### src/rtl/uart_rx_ctrl.sv
// Sequences the UART Rx block (enable/stop at frame boundaries, idle-only config) and buffers received characters with their error flags.
// Latency: rx_done_i at cycle N is visible on rd_* / fifo_level_o at N+1; irq_o is registered from next-state values.
// Backpressure: valid/ready on the read side; pushes into a full buffer are dropped (FIFO) or overwrite (holding) and set overrun.
module uart_rx_ctrl #(
    parameter int MAX_UART_DATA_W = 8,
    parameter int TOTAL_CONF_W    = 5,
    parameter int FIFO_ADDR_W     = 4
) (
    input  logic                       clk_i,
    input  logic                       rst_ni,
    input  logic                       ctrl_rx_en_i,
    input  logic                       ctrl_fifo_en_i,
    input  logic [TOTAL_CONF_W-1:0]    ctrl_conf_i,
    input  logic [FIFO_ADDR_W-1:0]     ctrl_thresh_i,
    input  logic                       ctrl_flush_i,
    input  logic                       ctrl_err_clr_i,
    input  logic                       rx_done_i,
    input  logic                       rx_busy_i,
    input  logic                       rx_parity_err_i,
    input  logic                       rx_stop_err_i,
    input  logic [MAX_UART_DATA_W-1:0] rx_data_i,
    output logic                       rx_en_o,
    output logic [TOTAL_CONF_W-1:0]    rx_conf_o,
    output logic                       rx_fifo_en_o,
    output logic                       rx_fifo_full_o,
    output logic                       rd_valid_o,
    input  logic                       rd_ready_i,
    output logic [MAX_UART_DATA_W-1:0] rd_data_o,
    output logic                       rd_parity_err_o,
    output logic                       rd_stop_err_o,
    output logic [FIFO_ADDR_W:0]       fifo_level_o,
    output logic                       fifo_empty_o,
    output logic                       fifo_full_o,
    output logic                       overrun_err_o,
    output logic                       irq_o
);

    localparam int DEPTH   = 2 ** FIFO_ADDR_W;
    localparam int ENTRY_W = MAX_UART_DATA_W + 2;
    localparam int LVL_W   = FIFO_ADDR_W + 1;

    typedef enum logic [1:0] {
        ST_OFF      = 2'd0,
        ST_ACTIVE   = 2'd1,
        ST_STOPPING = 2'd2
    } state_t;

    state_t state_q, state_d;
    logic   conf_load;
    logic [TOTAL_CONF_W-1:0] conf_q;

    logic [ENTRY_W-1:0]     mem_q [DEPTH];
    logic [FIFO_ADDR_W-1:0] wr_ptr_q, wr_ptr_d;
    logic [FIFO_ADDR_W-1:0] rd_ptr_q, rd_ptr_d;
    logic [LVL_W-1:0]       level_q, level_d;
    logic                   fifo_en_q;
    logic                   overrun_q, overrun_d;
    logic                   irq_q, irq_d;

    logic                   flush, push, pop, full, valid;
    logic                   mem_we, overrun_set;
    logic [FIFO_ADDR_W-1:0] mem_waddr;
    logic [LVL_W-1:0]       eff_depth;
    logic [FIFO_ADDR_W-1:0] thresh_eff;
    logic [ENTRY_W-1:0]     head;

    // FSM state register
    always_ff @(posedge clk_i or negedge rst_ni) begin
        if (!rst_ni) state_q <= ST_OFF;
        else         state_q <= state_d;
    end

    // FSM next state: leave ACTIVE through STOPPING when a frame is in flight
    always_comb begin
        state_d = state_q;
        case (state_q)
            ST_OFF:      if (ctrl_rx_en_i) state_d = ST_ACTIVE;
            ST_ACTIVE:   if (!ctrl_rx_en_i) state_d = rx_busy_i ? ST_STOPPING : ST_OFF;
            ST_STOPPING: if (!rx_busy_i) state_d = ST_OFF;
            default:     state_d = ST_OFF;
        endcase
    end

    // FSM outputs: enable only in ACTIVE, config loads only while the line is idle
    always_comb begin
        rx_en_o   = 1'b0;
        conf_load = 1'b0;
        case (state_q)
            ST_OFF:    conf_load = ctrl_rx_en_i;
            ST_ACTIVE: begin
                rx_en_o   = 1'b1;
                conf_load = !rx_busy_i;
            end
            default: ;
        endcase
    end

    // Configuration register presented to the receive block
    always_ff @(posedge clk_i or negedge rst_ni) begin
        if (!rst_ni)        conf_q <= '0;
        else if (conf_load) conf_q <= ctrl_conf_i;
    end

    assign rx_conf_o    = conf_q;
    assign rx_fifo_en_o = 1'b0;

    assign eff_depth  = ctrl_fifo_en_i ? LVL_W'(DEPTH) : LVL_W'(1);
    assign full       = (level_q == eff_depth);
    assign valid      = (level_q != '0);
    assign flush      = ctrl_flush_i || (ctrl_fifo_en_i != fifo_en_q);
    assign push       = rx_done_i;
    assign pop        = valid && rd_ready_i;
    assign thresh_eff = (ctrl_thresh_i == '0) ? FIFO_ADDR_W'(1) : ctrl_thresh_i;

    // Buffer control: flush wins, push+pop keeps level, full push drops or overwrites
    always_comb begin
        wr_ptr_d    = wr_ptr_q;
        rd_ptr_d    = rd_ptr_q;
        level_d     = level_q;
        mem_we      = 1'b0;
        mem_waddr   = wr_ptr_q;
        overrun_set = 1'b0;
        if (flush) begin
            wr_ptr_d = '0;
            rd_ptr_d = '0;
            level_d  = '0;
        end else if (push && pop) begin
            mem_we   = 1'b1;
            wr_ptr_d = wr_ptr_q + FIFO_ADDR_W'(1);
            rd_ptr_d = rd_ptr_q + FIFO_ADDR_W'(1);
        end else if (push) begin
            if (!full) begin
                mem_we   = 1'b1;
                wr_ptr_d = wr_ptr_q + FIFO_ADDR_W'(1);
                level_d  = level_q + LVL_W'(1);
            end else begin
                overrun_set = 1'b1;
                if (!ctrl_fifo_en_i) begin
                    // holding register: newest character replaces the unread one
                    mem_we    = 1'b1;
                    mem_waddr = rd_ptr_q;
                end
            end
        end else if (pop) begin
            rd_ptr_d = rd_ptr_q + FIFO_ADDR_W'(1);
            level_d  = level_q - LVL_W'(1);
        end
    end

    // Sticky overrun: a new overrun in the same cycle beats the clear
    always_comb begin
        overrun_d = overrun_q;
        if (overrun_set)         overrun_d = 1'b1;
        else if (ctrl_err_clr_i) overrun_d = 1'b0;
    end

    // Interrupt computed from next-state values so it lines up with the level update
    always_comb begin
        irq_d = overrun_d;
        if (ctrl_fifo_en_i) irq_d = irq_d || (level_d >= {1'b0, thresh_eff});
        else                irq_d = irq_d || (level_d != '0);
    end

    // Pointer, level, flag and interrupt registers
    always_ff @(posedge clk_i or negedge rst_ni) begin
        if (!rst_ni) begin
            wr_ptr_q  <= '0;
            rd_ptr_q  <= '0;
            level_q   <= '0;
            fifo_en_q <= 1'b0;
            overrun_q <= 1'b0;
            irq_q     <= 1'b0;
        end else begin
            wr_ptr_q  <= wr_ptr_d;
            rd_ptr_q  <= rd_ptr_d;
            level_q   <= level_d;
            fifo_en_q <= ctrl_fifo_en_i;
            overrun_q <= overrun_d;
            irq_q     <= irq_d;
        end
    end

    // Entry storage, cleared on reset so the head reads zero when empty
    always_ff @(posedge clk_i or negedge rst_ni) begin
        if (!rst_ni) begin
            for (int i = 0; i < DEPTH; i++) mem_q[i] <= '0;
        end else if (mem_we) begin
            mem_q[mem_waddr] <= {rx_stop_err_i, rx_parity_err_i, rx_data_i};
        end
    end

    assign head            = mem_q[rd_ptr_q];
    assign rd_valid_o      = valid;
    assign rd_data_o       = head[MAX_UART_DATA_W-1:0];
    assign rd_parity_err_o = head[MAX_UART_DATA_W];
    assign rd_stop_err_o   = head[MAX_UART_DATA_W+1];
    assign fifo_level_o    = level_q;
    assign fifo_empty_o    = !valid;
    assign fifo_full_o     = full;
    assign rx_fifo_full_o  = full;
    assign overrun_err_o   = overrun_q;
    assign irq_o           = irq_q;

endmodule

### config.mk
export PLATFORM = ihp-sg13g2
export DESIGN_NAME = uart_rx_ctrl
export DESIGN_NICKNAME = d
export VERILOG_FILES = /design/src/rtl/uart_rx_ctrl.sv
export SDC_FILE = /design/constraint.sdc
export NUM_CORES = 1
export LEC_CHECK = 0
export BUFFER_PORTS_ARGS = -buffer_cell sg13g2_buf_2
export CAP_MARGIN = 20
export CORE_UTILIZATION = 60
export DETAILED_ROUTE_END_ITERATION = 16
export PLACE_DENSITY = 0.82
export SLEW_MARGIN = 20
export SYNTH_ARGS = -nofsm -noshare
export SYNTH_HDL_FRONTEND = slang
export SYNTH_SLANG_ARGS = --single-unit
### constraint.sdc
create_clock -name clk_i -period 2.2 [get_ports clk_i]
set_input_delay 0.55 -clock clk_i [delete_from_list [all_inputs] [get_ports clk_i]]
set_output_delay 0.55 -clock clk_i [all_outputs]
set_load 0.1 [all_outputs]
==> results, run 1 <==
- The run finished, with violations left.
- The checks that failed: max-fanout violations.
- The startpoint of the most critical register-to-register path is fifo_level_o[3].
- The yosys synthesis warning count is 1.
- The gate count of the mapped netlist is 634.
- The number of well-tap cells placed is 0.
- Dividing the final minimum period by the clock period gives 0.9540.
- The pin count of the biggest net entering global routing is 17.
- The HPWL after detailed placement is 20,500 um.
- The number of antenna violations at the first check in global routing is 0.
- Cell internal power was estimated by the tool at 7.158 mW.
- From synthesis to final layout, the design area changed by 14.44%.
- The critical path arrival is 1.55 ns.
- The tool flagged a number of max-cap violations equal to 0.
- Power spread over the standard cell area amounts to 472.7 mW/mm^2.
- 56 I/O pins were placed.
- The max-fanout violation count is 1.
- In this run, post-CTS hold repair placed 0 buffers.
- The most frequent cell on the critical path is mux4_1.
- The portion of netlist area occupied by mux cells is 0.3043.
- The maximum clock skew at final layout is 0.01650 ns.
- For this design the total switching power over the nets is 1.582 mW.
- Of the total power, the share spent switching nets is 0.1810.
- The final period demand of the worst path is 2.099 ns.
- The cell with the biggest individual delay on the critical path is mux4_1.
- Of the post-synthesis cell area, the dominant cell type holds 0.5548.
- The compound-gate portion of the synthesized area is 0.01673.
- After synthesis, the cell types taking the most area are dfrbpq_1 (55%), mux2_1 (19%), mux4_1 (12%).
- The area of the multi-input gates is 0.006423 mm^2.
- The number of global-route vias before repair is 6,067.
- After routing the design area is 0.01849 mm^2.
- The portion of total power attributed to combinational logic is 0.089.
- Leaving out fill and tap cells, the most frequent cells in the layout are dfrbpq_1 (181), mux2_1 (166), buf_1 (78).
- Counting every net in the synthesized netlist gives 662.
- The clock-pin transition on the worst setup and hold timing paths is 0.03 ns.
- The detailed router's first-iteration violation count is 356.
- The worst-case vdd ir drop is 5467 uV.
- After routing, the total negative slack on setup checks comes to 0 ns.
- The final routed DRC violation total is 0.
- CTS saw 183 sinks.
- Setup repair after global routing left no endpoint under its margin.
- The critical path is of the flop to primary output type.
- Once the clock tree was built, the setup fixing pass inserted 0 buffers.
- The worst setup path is captured at a primary output.
- The insertion delay of the later-clocked pin in the worst-skew pair is 0.39 ns.
- Along the worst path, the maximum fanout reaches 8.
- The number of storage elements in the synthesis netlist is 183.
- The final core area utilization is 0.6951.
- The number of rows created at floorplan is 43.
- The mean routed wirelength per cell is 36.44 um.
- The maximum count of clock buffers along a single path is 3.
- dfrbpq_1 takes more of the synthesized area than any other cell.
- The total global routing track utilization is 0.09813.
- The number of cells traversed by the worst register-to-register path is 8.
- Of the total synthesized cell area, the portion taken by XOR and XNOR cells is 0.009881.
- The number of hold violations in the final report is 0.
- In this run the standard cell core region covers 0.02660 mm^2.
- Of the total power, the clock network draws 0.367.
- The number of distinct library cells after synthesis is 34.
- The number of max-slew violations in the final report is 0.
- Counting the buffers created by CTS gives 49.
- The width of the chip is 199.1 um.
- For this design the static power due to leakage is 666.6 nW.
- The count of buffers from port buffering is 54.
- Counting the fill cells in the layout gives 1,036.
- By area, the combinational part of the netlist is dominated by multiplexers.
- The CTS tree is done.
- The total overflow left after global routing is 0.
- The most common cell after layout, fill and taps aside is dfrbpq_1.
- In this run the number of H-tree levels came out at 5.
- After detailed routing, the total wire length is 28,680 um.
- Clock tree synthesis selected as its root buffer the cell buf_8.
- Walking the worst path, the cells encountered are buf_8 > buf_4 > mux4_1 > mux4_1 > buf_2.
- The first detailed-routing pass ran for 4 iterations.
- The number of failing setup endpoints in the final timing report is 0.
- Once placement finished, the instance area stood at 0.01690 mm^2.
- Routability-driven placement finished with a final weighted congestion of 0.5635.
- The die covers 0.03964 mm^2.
- The average via count per standard cell is 7.173.
- The fraction of layout cells with a size suffix above 1 is 0.1830.
- The top achievable clock speed is 476.4 MHz.
- In the final design database the tool counted 808 nets.
- The sequential group share of total power is 0.544.
- The first global-routing pass estimated 44,310 um of wire.
- The worst hold path class is flop to flop.
- The total power consumption of the routed design is 8.741 mW.
- The total number of vias is 5,645.
- At the pin with the least slew margin, the transition time is 0.3686 ns.
- The area fraction in and, or, nand and nor cells after synthesis is 0.06625.
- The register cell area after layout is 0.008969 mm^2.
- The repair_antennas step left the layout with diodes totalling 0.
- In this run the tightest slew margin relative to its limit is 0.8530.
- The die height is 199.1 um.
- In this run the worst setup path terminates at rd_parity_err_o.
- STA puts the critical path data required time at 1.65 ns.
- The critical path starts at rd_ptr_q[0].
- The starting utilization of the core area is 0.6074.
- Dividing the synthesized area by the synthesized cell count gives 25.49 um^2.
- In this run the register-to-register setup slack is 0.42 ns.
- In this run the cell area of the synthesized design comes to 0.01616 mm^2.
- The share of synthesized area occupied by flip-flops and latches is 0.5548.
- The worst setup path is launched from a flop.
- The maximum cell stage delay along the critical path is 0.26 ns.
- Once detail routing completed, the nets flagged for antenna violations numbered 0.
- The worst register-to-register path ends at mem_q[55].
==> layer usage <==
metal	wire length (um)	vias to the layer above	share of wire	track usage
Metal4	546	0	0.019	0.001007
Metal1	-	2801	-	-
Metal2	15780	2746	0.55	0.2529
Metal3	12350	98	0.43	0.1494
Metal5	0	-	0	0
==> synth_stat cells (all sizes together) <==
cell	count
a21oi	6
xor2	5
a21o	1
or2	6
nand2b	9
nor2	17
nor2b	4
a22oi	1
and3	1
nand2	27
mux4	50
nand4	4
nor4	6
or4	2
mux2	166
xnor2	6
buf	66
dfrbpq	183
a221oi	1
tielo	1
o21ai	19
nand3	16
nand3b	7
or3	3
inv	13
and2	3
nor3	11
==> state kept, by name, indices dropped and copies added (netlist names) <==
name,count
rd_ptr_q,4
mem_q,160
rx_conf_o,5
wr_ptr_q,4
state_q,2
irq_o,1
overrun_err_o,1
fifo_en_q,1
fifo_level_o,5
==> metrics by stage <==
step           setup WS (ns)  std cells  hold WS, ns
2_1_floorplan         0.1340        634       0.2630
4_1_cts              0.01597        787       0.3049
6_report              0.1011        787       0.3020
3_5_place_dp         0.04750        729       0.2944
5_1_grt              0.01624        787       0.3192
3_3_place_gp         0.09062        729       0.2760
==> cell families after synthesis <==
family,after synthesis
compound gates,28
simple gates,116
xor+xnor,11
buf+inv,79
mux,216
other cells,1
flops,183
==> critical path: cells and delay by family (launching register included) <==
family / cells / cell delay, ns
flops: 1 / 0.22
mux: 2 / 0.47
buf+inv: 3 / 0.48
==> timing repair <==
action	4_1_cts	5_1_grt
pin swaps	0	0
setup endpoints to repair	6	8
resized for setup	2	7
==> worst min path at each step <==
stage | startpoint | end | depth (start not counted)
detailed placement | state_q[1] | state_q[0] | 1
floorplan | state_q[1] | state_q[0] | 1
finish | state_q[1] | state_q[0] | 1
global route | rx_busy_i | state_q[1] | 2
global placement | state_q[1] | state_q[0] | 1
CTS | state_q[1] | state_q[0] | 1
==> power by group through the flow <==
stage	combinational [mW]	clock [mW]	sequential, mW
2_1_floorplan	0.502	0	4.83
6_report	0.780	3.21	4.76
3_5_place_dp	0.757	0	4.79
4_1_cts	0.767	3.21	4.76
5_1_grt	0.819	3.36	4.76
3_3_place_gp	0.744	0	4.78
==> area by class of cell <==
class | instances | share of cell area
tie cells | 1 | 0.0003925
clock buffers | 49 | 0.08134
clock inverters | 9 | 0.002649
flip-flops and latches | 183 | 0.4850
repair buffers | 161 | 0.07938
multi-input cells | 371 | 0.3473
inverters | 13 | 0.003925
No activity file was read; power rests on OpenSTA's default activity.
==> run 2: changes to the inputs <==
--- a/config.mk
+++ b/config.mk
@@ -5,6 +5,7 @@
 export SDC_FILE = /design/constraint.sdc
 export NUM_CORES = 1
 export LEC_CHECK = 0
+export ABC_AREA = 1
 export BUFFER_PORTS_ARGS = -buffer_cell sg13g2_buf_2
 export CAP_MARGIN = 20
 export CORE_UTILIZATION = 60
==> results, run 2 <==
- The count of nets left with antenna violations once routing finished came out at 0.
- The analysis attributes to cell leakage a power of 612.7 nW.
- The most used flip-flop cell after synthesis is dfrbpq_1.
- The number of flip-flops under the largest register name is 160.
- The share of total power dissipated in combinational logic is 0.112.
- Of the total power, registers draw 0.530.
- The number of antenna diodes in the final layout is 0.
- The actual transition at the worst max-transition pin is 0.2765 ns.
- Summed over all nets, wire length on Metal4 after detailed routing comes to 1555 um.
- The iteration count of the initial detailed-routing pass is 4.
- The die height is 200 um.
- The area fraction in and, or, nand and nor cells after synthesis is 0.2358.
- The count of buffers from port buffering is 54.
- At the end of routability-driven placement, the weighted congestion stood at 0.5126.
- The total net switching power is 1.754 mW.
- The first global-routing pass estimated 49,980 um of wire.
- The share of the Yosys chip area taken by registers is 0.5488.
- The worst-case IR drop observed on VDD is 7479 uV.
- The max-cap check violation count is 0.
- After synthesis, the cell types taking the most area are dfrbpq_1 (55%), nand2_1 (10%), o21ai_1 (9.8%).
- Summed over all instances, the cell type with the most area after synthesis is dfrbpq_1.
- The worst relative slew slack is 0.8897.
- TritonCTS built the clock tree.
- The flow ran to the end, but the final reports show violations.
- The number of buffers and inverters on the critical path is 3.
- By area, the combinational part of the netlist is dominated by simple AND/OR/NAND/NOR gates.
- The portion of netlist area occupied by mux cells is 0.008886.
- Total power for the finished layout comes to 9.030 mW.
- For this block, the routed nets add up to 31,870 um of wire.
- The number of rows created at floorplan is 43.
- The maximum cell stage delay along the critical path is 0.25 ns.
- Dividing the final minimum period by the clock period gives 0.9635.
- The number of global-route vias before repair is 7,783.
- The switching power as a share of total power is 0.1943.
- The most frequent cell on the critical path is buf_8.
- The synthesis-to-finish area growth is 18.70%.
- Along the worst path, the maximum fanout reaches 8.
- After global routing the overflow that remains totals 0.
- The number of inserted filler cells in the final layout is 1,157.
- The maximum count of clock buffers along a single path is 3.
- Among cell families on the critical path, the largest total delay comes from compound AO/OA/AOI/OAI gates.
- TritonCTS created 49 clock buffers.
- On the critical path, the stage with the largest delay is an instance of dfrbpq_2.
- For this block, the initial DRC count from the detailed router was 550.
- The CTS H-tree depth is 5.
- The cell-internal power is 7.275 mW.
- The number of stages on the worst setup path is 8.
- Across the routed clock network, the largest skew measured is 0.006615 ns.
- The number of antenna violations at the first check in global routing came to 0.
- For the worst flop-to-flop path, the logic depth is 13.
- The most common cell in the netlist is nand2_1.
- The area of the die is 0.04000 mm^2.
- The worst setup path is of the flop to primary output kind.
- The final period demand of the worst path is 2.120 ns.
- The insertion delay of the later-clocked pin in the worst-skew pair is 0.37 ns.
- The area share of xor/xnor cells in the synthesized design is 0.
- The clock-pin transition on the worst setup and hold timing paths is 0.03 ns.
- Of the total power, the clock network draws 0.357.
- The worst hold path cell count is 1.
- Summed over all failing endpoints, the final setup total negative slack is 0 ns.
- Leaving out fill and tap cells, the most frequent cell in the layout is nand2_1.
- Setup repair after global routing could not meet its margin everywhere.
- The final reports fail on max-fanout violations.
- The startpoint class of the critical path is a flop.
- The share of synthesized area in the top cell type comes to 0.5488.
- The number of nets in the layout is 1,251.
- The top achievable clock speed is 471.8 MHz.
- Setup violations remaining at the end of the flow were counted as 0.
- The kind of capture point of the worst setup path is a primary output.
- The max-fanout violation count is 1.
- Clock tree synthesis found a total of 183 sinks.
- The sum of net half-perimeters after detailed placement is 23,410 um.
- The number of distinct library cells after synthesis is 24.
- The width of the chip is 200 um.
- The total number of vias is 7,820.
- The wire length on Metal3 is 13,780 um.
- The number of storage elements in the synthesis netlist is 183.
- After detailed routing, the average wire length per cell comes to 25.91 um.
- The fraction of layout cells with a size suffix above 1 is 0.1610.
- The path class of the tightest hold or removal check is flop to flop.
- After detailed routing, the number of vias per cell comes to 6.358.
- In the layout the commonest cells are nand2_1 (226), dfrbpq_1 (178), o21ai_1 (176).
- The compound-gate portion of the synthesized area is 0.1393.
- The tree is rooted in a buf_8.
- The placeable core region is 0.02676 mm^2.
- The final routed DRC violation total is 0.
- The signal on the critical path passes through nor2_2 > buf_8 > buf_8 > a221oi_1 > nor2_1 > o21ai_1 > nand2_2 > buf_16.
- Ranked by flip-flop count, first place goes to mem_q.
- In this run the cell area of the synthesized design comes to 0.01634 mm^2.
- The number of max-slew violations in the final report is 0.
- In the final routing, the length of wire on Metal2 measures 16,510 um.
- Hold repair after CTS inserted 0 buffers.
- Entering global routing, the biggest net connects 17 pins.
- Dividing total power by cell area gives a power density of 465.7 mW/mm^2.
- The total global routing track utilization is 0.1067.
- The mean area per synthesized cell is 15.75 um^2.
- The number of hold violations in the final report is 0.
- For this run, the number of Yosys warnings is 1.
- Counting every instance in the synthesized netlist gives 1,037.
- Across the placement rows, the number of tap cells is 0.
- STA puts the critical path data arrival time at 1.57 ns.
- The commonest cells after synthesis are nand2_1 (232), dfrbpq_1 (183), o21ai_1 (176), nand3_1 (93), nand2b_1 (71).
- The data required time at the worst endpoint is 1.65 ns.
- The total nets after synthesis is 1,065.
- For this configuration, the core starts out at a cell density of 0.6104.
- The highest layer touched by signal routing is Metal5.
- The number of top-level design ports is 56.
==> run 2: cell types whose count changed after synthesis, moves of 25 or more <==
| cell | delta |
|---|---|
| mux2_1 | -158 |
| a21oi_1 | +39 |
| nand2b_1 | +62 |
| inv_1 | +37 |
| o21ai_1 | +157 |
| mux4_1 | -50 |
| nand2_1 | +209 |
| nor2_1 | +25 |
| nand3_1 | +77 |
==> run 2: area by class of cell <==
cell class / count / area (um^2) / share of cell area
inverter: 52 / 306.6 / 0.01581
timing repair buffer: 211 / 2232 / 0.1151
tie: 1 / 7.258 / 0.0003743
multi-input combinational: 725 / 6318 / 0.3258
sequential: 183 / 8974 / 0.4628
clock buffer: 49 / 1504 / 0.07757
clock inverter: 9 / 48.99 / 0.002526
==> run 2: power groups by stage <==
| stage | clock (mW) | sequential [mW] | combinational, mW |
|---|---|---|---|
| final | 3.23 | 4.79 | 1.01 |
| after global routing | 3.37 | 4.80 | 1.07 |
| after CTS | 3.23 | 4.79 | 0.996 |
| after detailed placement | 0 | 4.82 | 0.986 |
| after global placement | 0 | 4.82 | 0.965 |
| after floorplan | 0 | 4.89 | 0.523 |
==> run 2: kinds of logic (layout without fill, tap and decap cells) <==
group | Yosys count | count (layout)
flip-flops | 183 | 183
AO/OA/AOI/OAI | 243 | 243
other | 1 | 1
AND/OR/NAND/NOR | 474 | 474
buffers and inverters | 128 | 321
multiplexers | 8 | 8
==> run 2: final timing paths <==
check                                      from         endpoint  slack (ns)
worst max-delay path                rd_ptr_q[0]    rd_stop_err_o        0.08
worst min-delay path                 state_q[1]       state_q[0]        0.27
worst max register to register  fifo_level_o[0]        mem_q[82]        0.36
worst min register to register       state_q[1]       state_q[0]        0.27
max in group asynchronous                rst_ni  fifo_level_o[3]        1.17
min in group asynchronous                rst_ni        mem_q[24]        0.42
==> run 2: metal layers <==
| metal | GRT usage | vias up |
|---|---|---|
| Metal5 | 0 | - |
| Metal4 | 0.002436 | 3 |
| Metal3 | 0.1676 | 265 |
| Metal2 | 0.2665 | 3590 |
| Metal1 | - | 3962 |
==> run 2: through the flow <==
stage / cell area, um^2 / worst slack (ns) / utilization / hold slack (ns) / cells
after floorplan: 16370 / -0.1753 / - / 0.2434 / 1037
after global placement: 17590 / 0.1072 / 0.6572 / 0.2558 / 1170
after detailed placement: 17590 / 0.03789 / 0.6572 / 0.2661 / 1170
after CTS: 19190 / 0.002181 / 0.7171 / 0.2660 / 1228
after global routing: 19390 / -0.01670 / 0.7246 / 0.2593 / 1230
final: 19390 / 0.08029 / 0.7246 / 0.2667 / 1230
==> run 2: repair_timing <==
action                                  CTS  global route
resized for setup                        18            38
setup buffers                             0             2
endpoints found under the setup margin   10            10
gates cloned                              0             0
pin swaps                                 1             7
==> run 3: changes to the inputs <==
--- a/config.mk
+++ b/config.mk
@@ -8,9 +8,12 @@
 export ABC_AREA = 1
 export BUFFER_PORTS_ARGS = -buffer_cell sg13g2_buf_2
 export CAP_MARGIN = 20
-export CORE_UTILIZATION = 60
+export CELL_PAD_IN_SITES_DETAIL_PLACEMENT = 1
+export CELL_PAD_IN_SITES_GLOBAL_PLACEMENT = 1
+export CORE_UTILIZATION = 49
+export CTS_BUF_LIST = sg13g2_buf_4
 export DETAILED_ROUTE_END_ITERATION = 16
-export PLACE_DENSITY = 0.82
+export PLACE_DENSITY_LB_ADDON = 0.1
 export SLEW_MARGIN = 20
 export SYNTH_ARGS = -nofsm -noshare
 export SYNTH_HDL_FRONTEND = slang
==> constraint.sdc (replaced) <==
create_clock -name clk_i -period 2 [get_ports clk_i]
set_input_delay 0.5 -clock clk_i [delete_from_list [all_inputs] [get_ports clk_i]]
set_output_delay 0.5 -clock clk_i [all_outputs]
set_load 0.1 [all_outputs]
==> results, run 3 (same netlist as run 2, synthesis figures left out) <==
- The remaining antenna violation count after routing is 0.
- For the finished layout, the period the worst path requires is 2.070 ns.
- 56 I/O pins were placed.
- Measured along the x axis, the die boundary spans 217.6 um.
- The register cell area after layout is 0.008978 mm^2.
- The register with the most flip-flops in the final layout is mem_q.
- For this run, global-route usage on Metal3 was measured as 0.1662.
- The clock net in this run drives a total of 183 sinks.
- The later pin in the worst-skew pair is clocked with a latency of 0.40 ns.
- The power density of the placed cells is 430.0 mW/mm^2.
- The dominant delay contributor by cell family on the critical path is compound AO/OA/AOI/OAI gates.
- The final critical-path setup slack is -0.07047 ns.
- The pre-CTS setup slack is -0.05621 ns.
- The fraction of layout cells with a size suffix above 1 is 0.1909.
- The number of non-filler instances in the completed layout is 1,257.
- The most common cell after layout, fill and taps aside is nand2_1.
- The clock root buffer is buf_4.
- The average via count per standard cell is 6.092.
- The first global-routing pass estimated 56,130 um of wire.
- The startpoint class of the critical path is a flop.
- The critical path buffer and inverter count is 2.
- The number of well-tap cells placed is 0.
- The cell with the biggest individual delay on the critical path is dfrbpq_2.
- In the global route stage, Metal4 resource usage came out at 0.
- The actual transition at the worst max-transition pin is 0.2582 ns.
- The final core area utilization is 0.5927.
- The number of hold violations in the final report is 0.
- Setup violations remaining at the end of the flow were counted as 8.
- Counting tap cells, the placed design contains a total of 1,182 instances.
- The sum of net half-perimeters after detailed placement is 26,640 um.
- The pin count of the biggest net entering global routing is 17.
- The number of antenna violations at the first check in global routing came to 0.
- The routability congestion estimate from global placement is 0.5103.
- The CTS tree is done.
- The number of max-slew violations in the final report was 0.
- The clock tree synthesis step divided the H-tree into 5 levels.
- The final reports fail on max-fanout violations, negative setup slack.
- The number of global-route vias before repair is 8,366.
- Clock-pin slew was measured on the worst setup and hold paths at 0.05 ns.
- The initial utilization of the core area, before any placement, comes to 0.5054.
- Relative to the synthesized area, the layout overhead comes to 17.26%.
- The number of CTS-inserted buffers is 49.
- The most frequent cell on the critical path is nor2_1.
- Hold timing on the final database bottoms out at a slack of 0.2009 ns.
- The clock passes through at most 3 buffers.
- The number of nets in the layout is 1,278.
- The total global routing overflow is 0.
- In this run the worst hold path is classified as primary input to flop.
- The top cell types in the final layout, fill and taps aside, are nand2_1 (224), o21ai_1 (176), dfrbpq_1 (176).
- The final route contains 7,658 vias.
- The area of the die is 0.04734 mm^2.
- The iteration count of the initial detailed-routing pass is 4.
- The detailed router's first-iteration violation count is 311.
- Wires add up to 34,980 um.
- The maximum clock skew at final layout is 0.01284 ns.
- After clock tree synthesis, the flow added hold-fix buffers numbering 0.
- The analysis attributes to cell leakage a power of 811.0 nW.
- The Metal2 usage is 0.2410.
- The critical path arrival is 1.57 ns.
- The die height is 217.6 um.
- The class of the most critical setup path is flop to primary output.
- The worst setup path is captured at a primary output.
- In the global route stage, overall resource usage came out at 0.09991.
- Max-cap violations in this run came to 0.
- For this run, design rule violations remaining after detail routing come to 0.
- The number of rows created at floorplan is 47.
- Setup repair after global routing could not meet its margin everywhere.
- The layer with the highest usage after global routing is Metal2.
- The count of buffers from port buffering is 54.
- The number of flip-flops under the largest register name is 160.
- Measured against its own limit, the worst slew margin works out to 0.8970.
- The number of antenna diodes in the final layout is 0.
- STA puts the critical path data required time at 1.50 ns.
- The final cycle utilization of the critical path is 1.035.
- The run finished, with violations left.
- Based on the critical path, the design can be clocked at up to 483.0 MHz.
- The region available for standard cell placement spans 0.03232 mm^2.
- Dividing the detail-routed wire length by the instance count gives 27.83 um.
- The area of the multi-input gates is 0.006341 mm^2.
- Walking the worst path, the cells encountered are buf_8 > mux2_1 > a221oi_1 > nor2_1 > nor2_1 > a22oi_1 > buf_16.
- The worst-path maximum fanout is 6.
- The worst-case vdd ir drop is 8202 uV.
- The max-fanout violation count is 1.
- The layout has 2,174 filler cells.
- In this design, the stage delay of the slowest critical-path cell is 0.26 ns.
-- run 3: changes by cell type in the layout (fill, tap and decap cells not counted), moves of 3 or more --
cell / previous run / this run
buf_8: 44 / 20
buf_4: 12 / 72
buf_2: 71 / 83
buf_1: 109 / 102
buf_16: 24 / 10
a21oi_2: 5 / 8
a21oi_1: 41 / 38
-- run 3: layer usage --
metal,vias to the layer above,wire (um)
Metal3,61,15850
Metal5,-,81
Metal1,4014,-
Metal2,3576,18790
Metal4,7,256
-- run 3: through the flow --
stage | cell area, um^2 | power (mW) | setup TNS (ns)
CTS | 19030 | 8.248 | -0.4261
global placement | 17990 | 6.431 | 0
global route | 19150 | 8.503 | -1.652
detailed placement | 17990 | 6.453 | -1.356
floorplan | 16390 | 5.955 | -0.7391
finish | 19150 | 8.236 | -0.2323
-- run 3: timing repair --
| action | in CTS | in global routing |
|---|---|---|
| resized for setup | 53 | 11 |
| setup buffers | 9 | 10 |
| pin swaps | 15 | 17 |
| endpoints found under the setup margin | 10 | 35 |
-- run 3: final cells by class --
type / count / area share
repair buffers: 238 / 0.1437
inverters: 52 / 0.01648
flip-flops and latches: 183 / 0.4687
tie cells: 1 / 0.0003789
clock buffers: 49 / 0.03713
multi-input cells: 725 / 0.3311
clock inverters: 9 / 0.002558
-- run 3: final timing paths --
kind | from | end | slack [ns] | cells past startpoint
min in group asynchronous | rst_ni | mem_q[148] | 0.48 | 2
max reg2reg | fifo_level_o[0] | mem_q[13] | 0.17 | 14
max in group asynchronous | rst_ni | mem_q[103] | 1.06 | 4
min reg2reg | state_q[1] | state_q[0] | 0.28 | 1
min | ctrl_fifo_en_i | fifo_en_q | 0.20 | 1
max | rd_ptr_q[0] | rd_data_o[3] | -0.07 | 7
-- run 3: power breakdown --
group | switching (mW) | internal [mW]
Sequential | 0.0683 | 5.18
Combinational | 0.712 | 0.453
Clock | 0.914 | 0.911
Total | 1.69 | 6.54
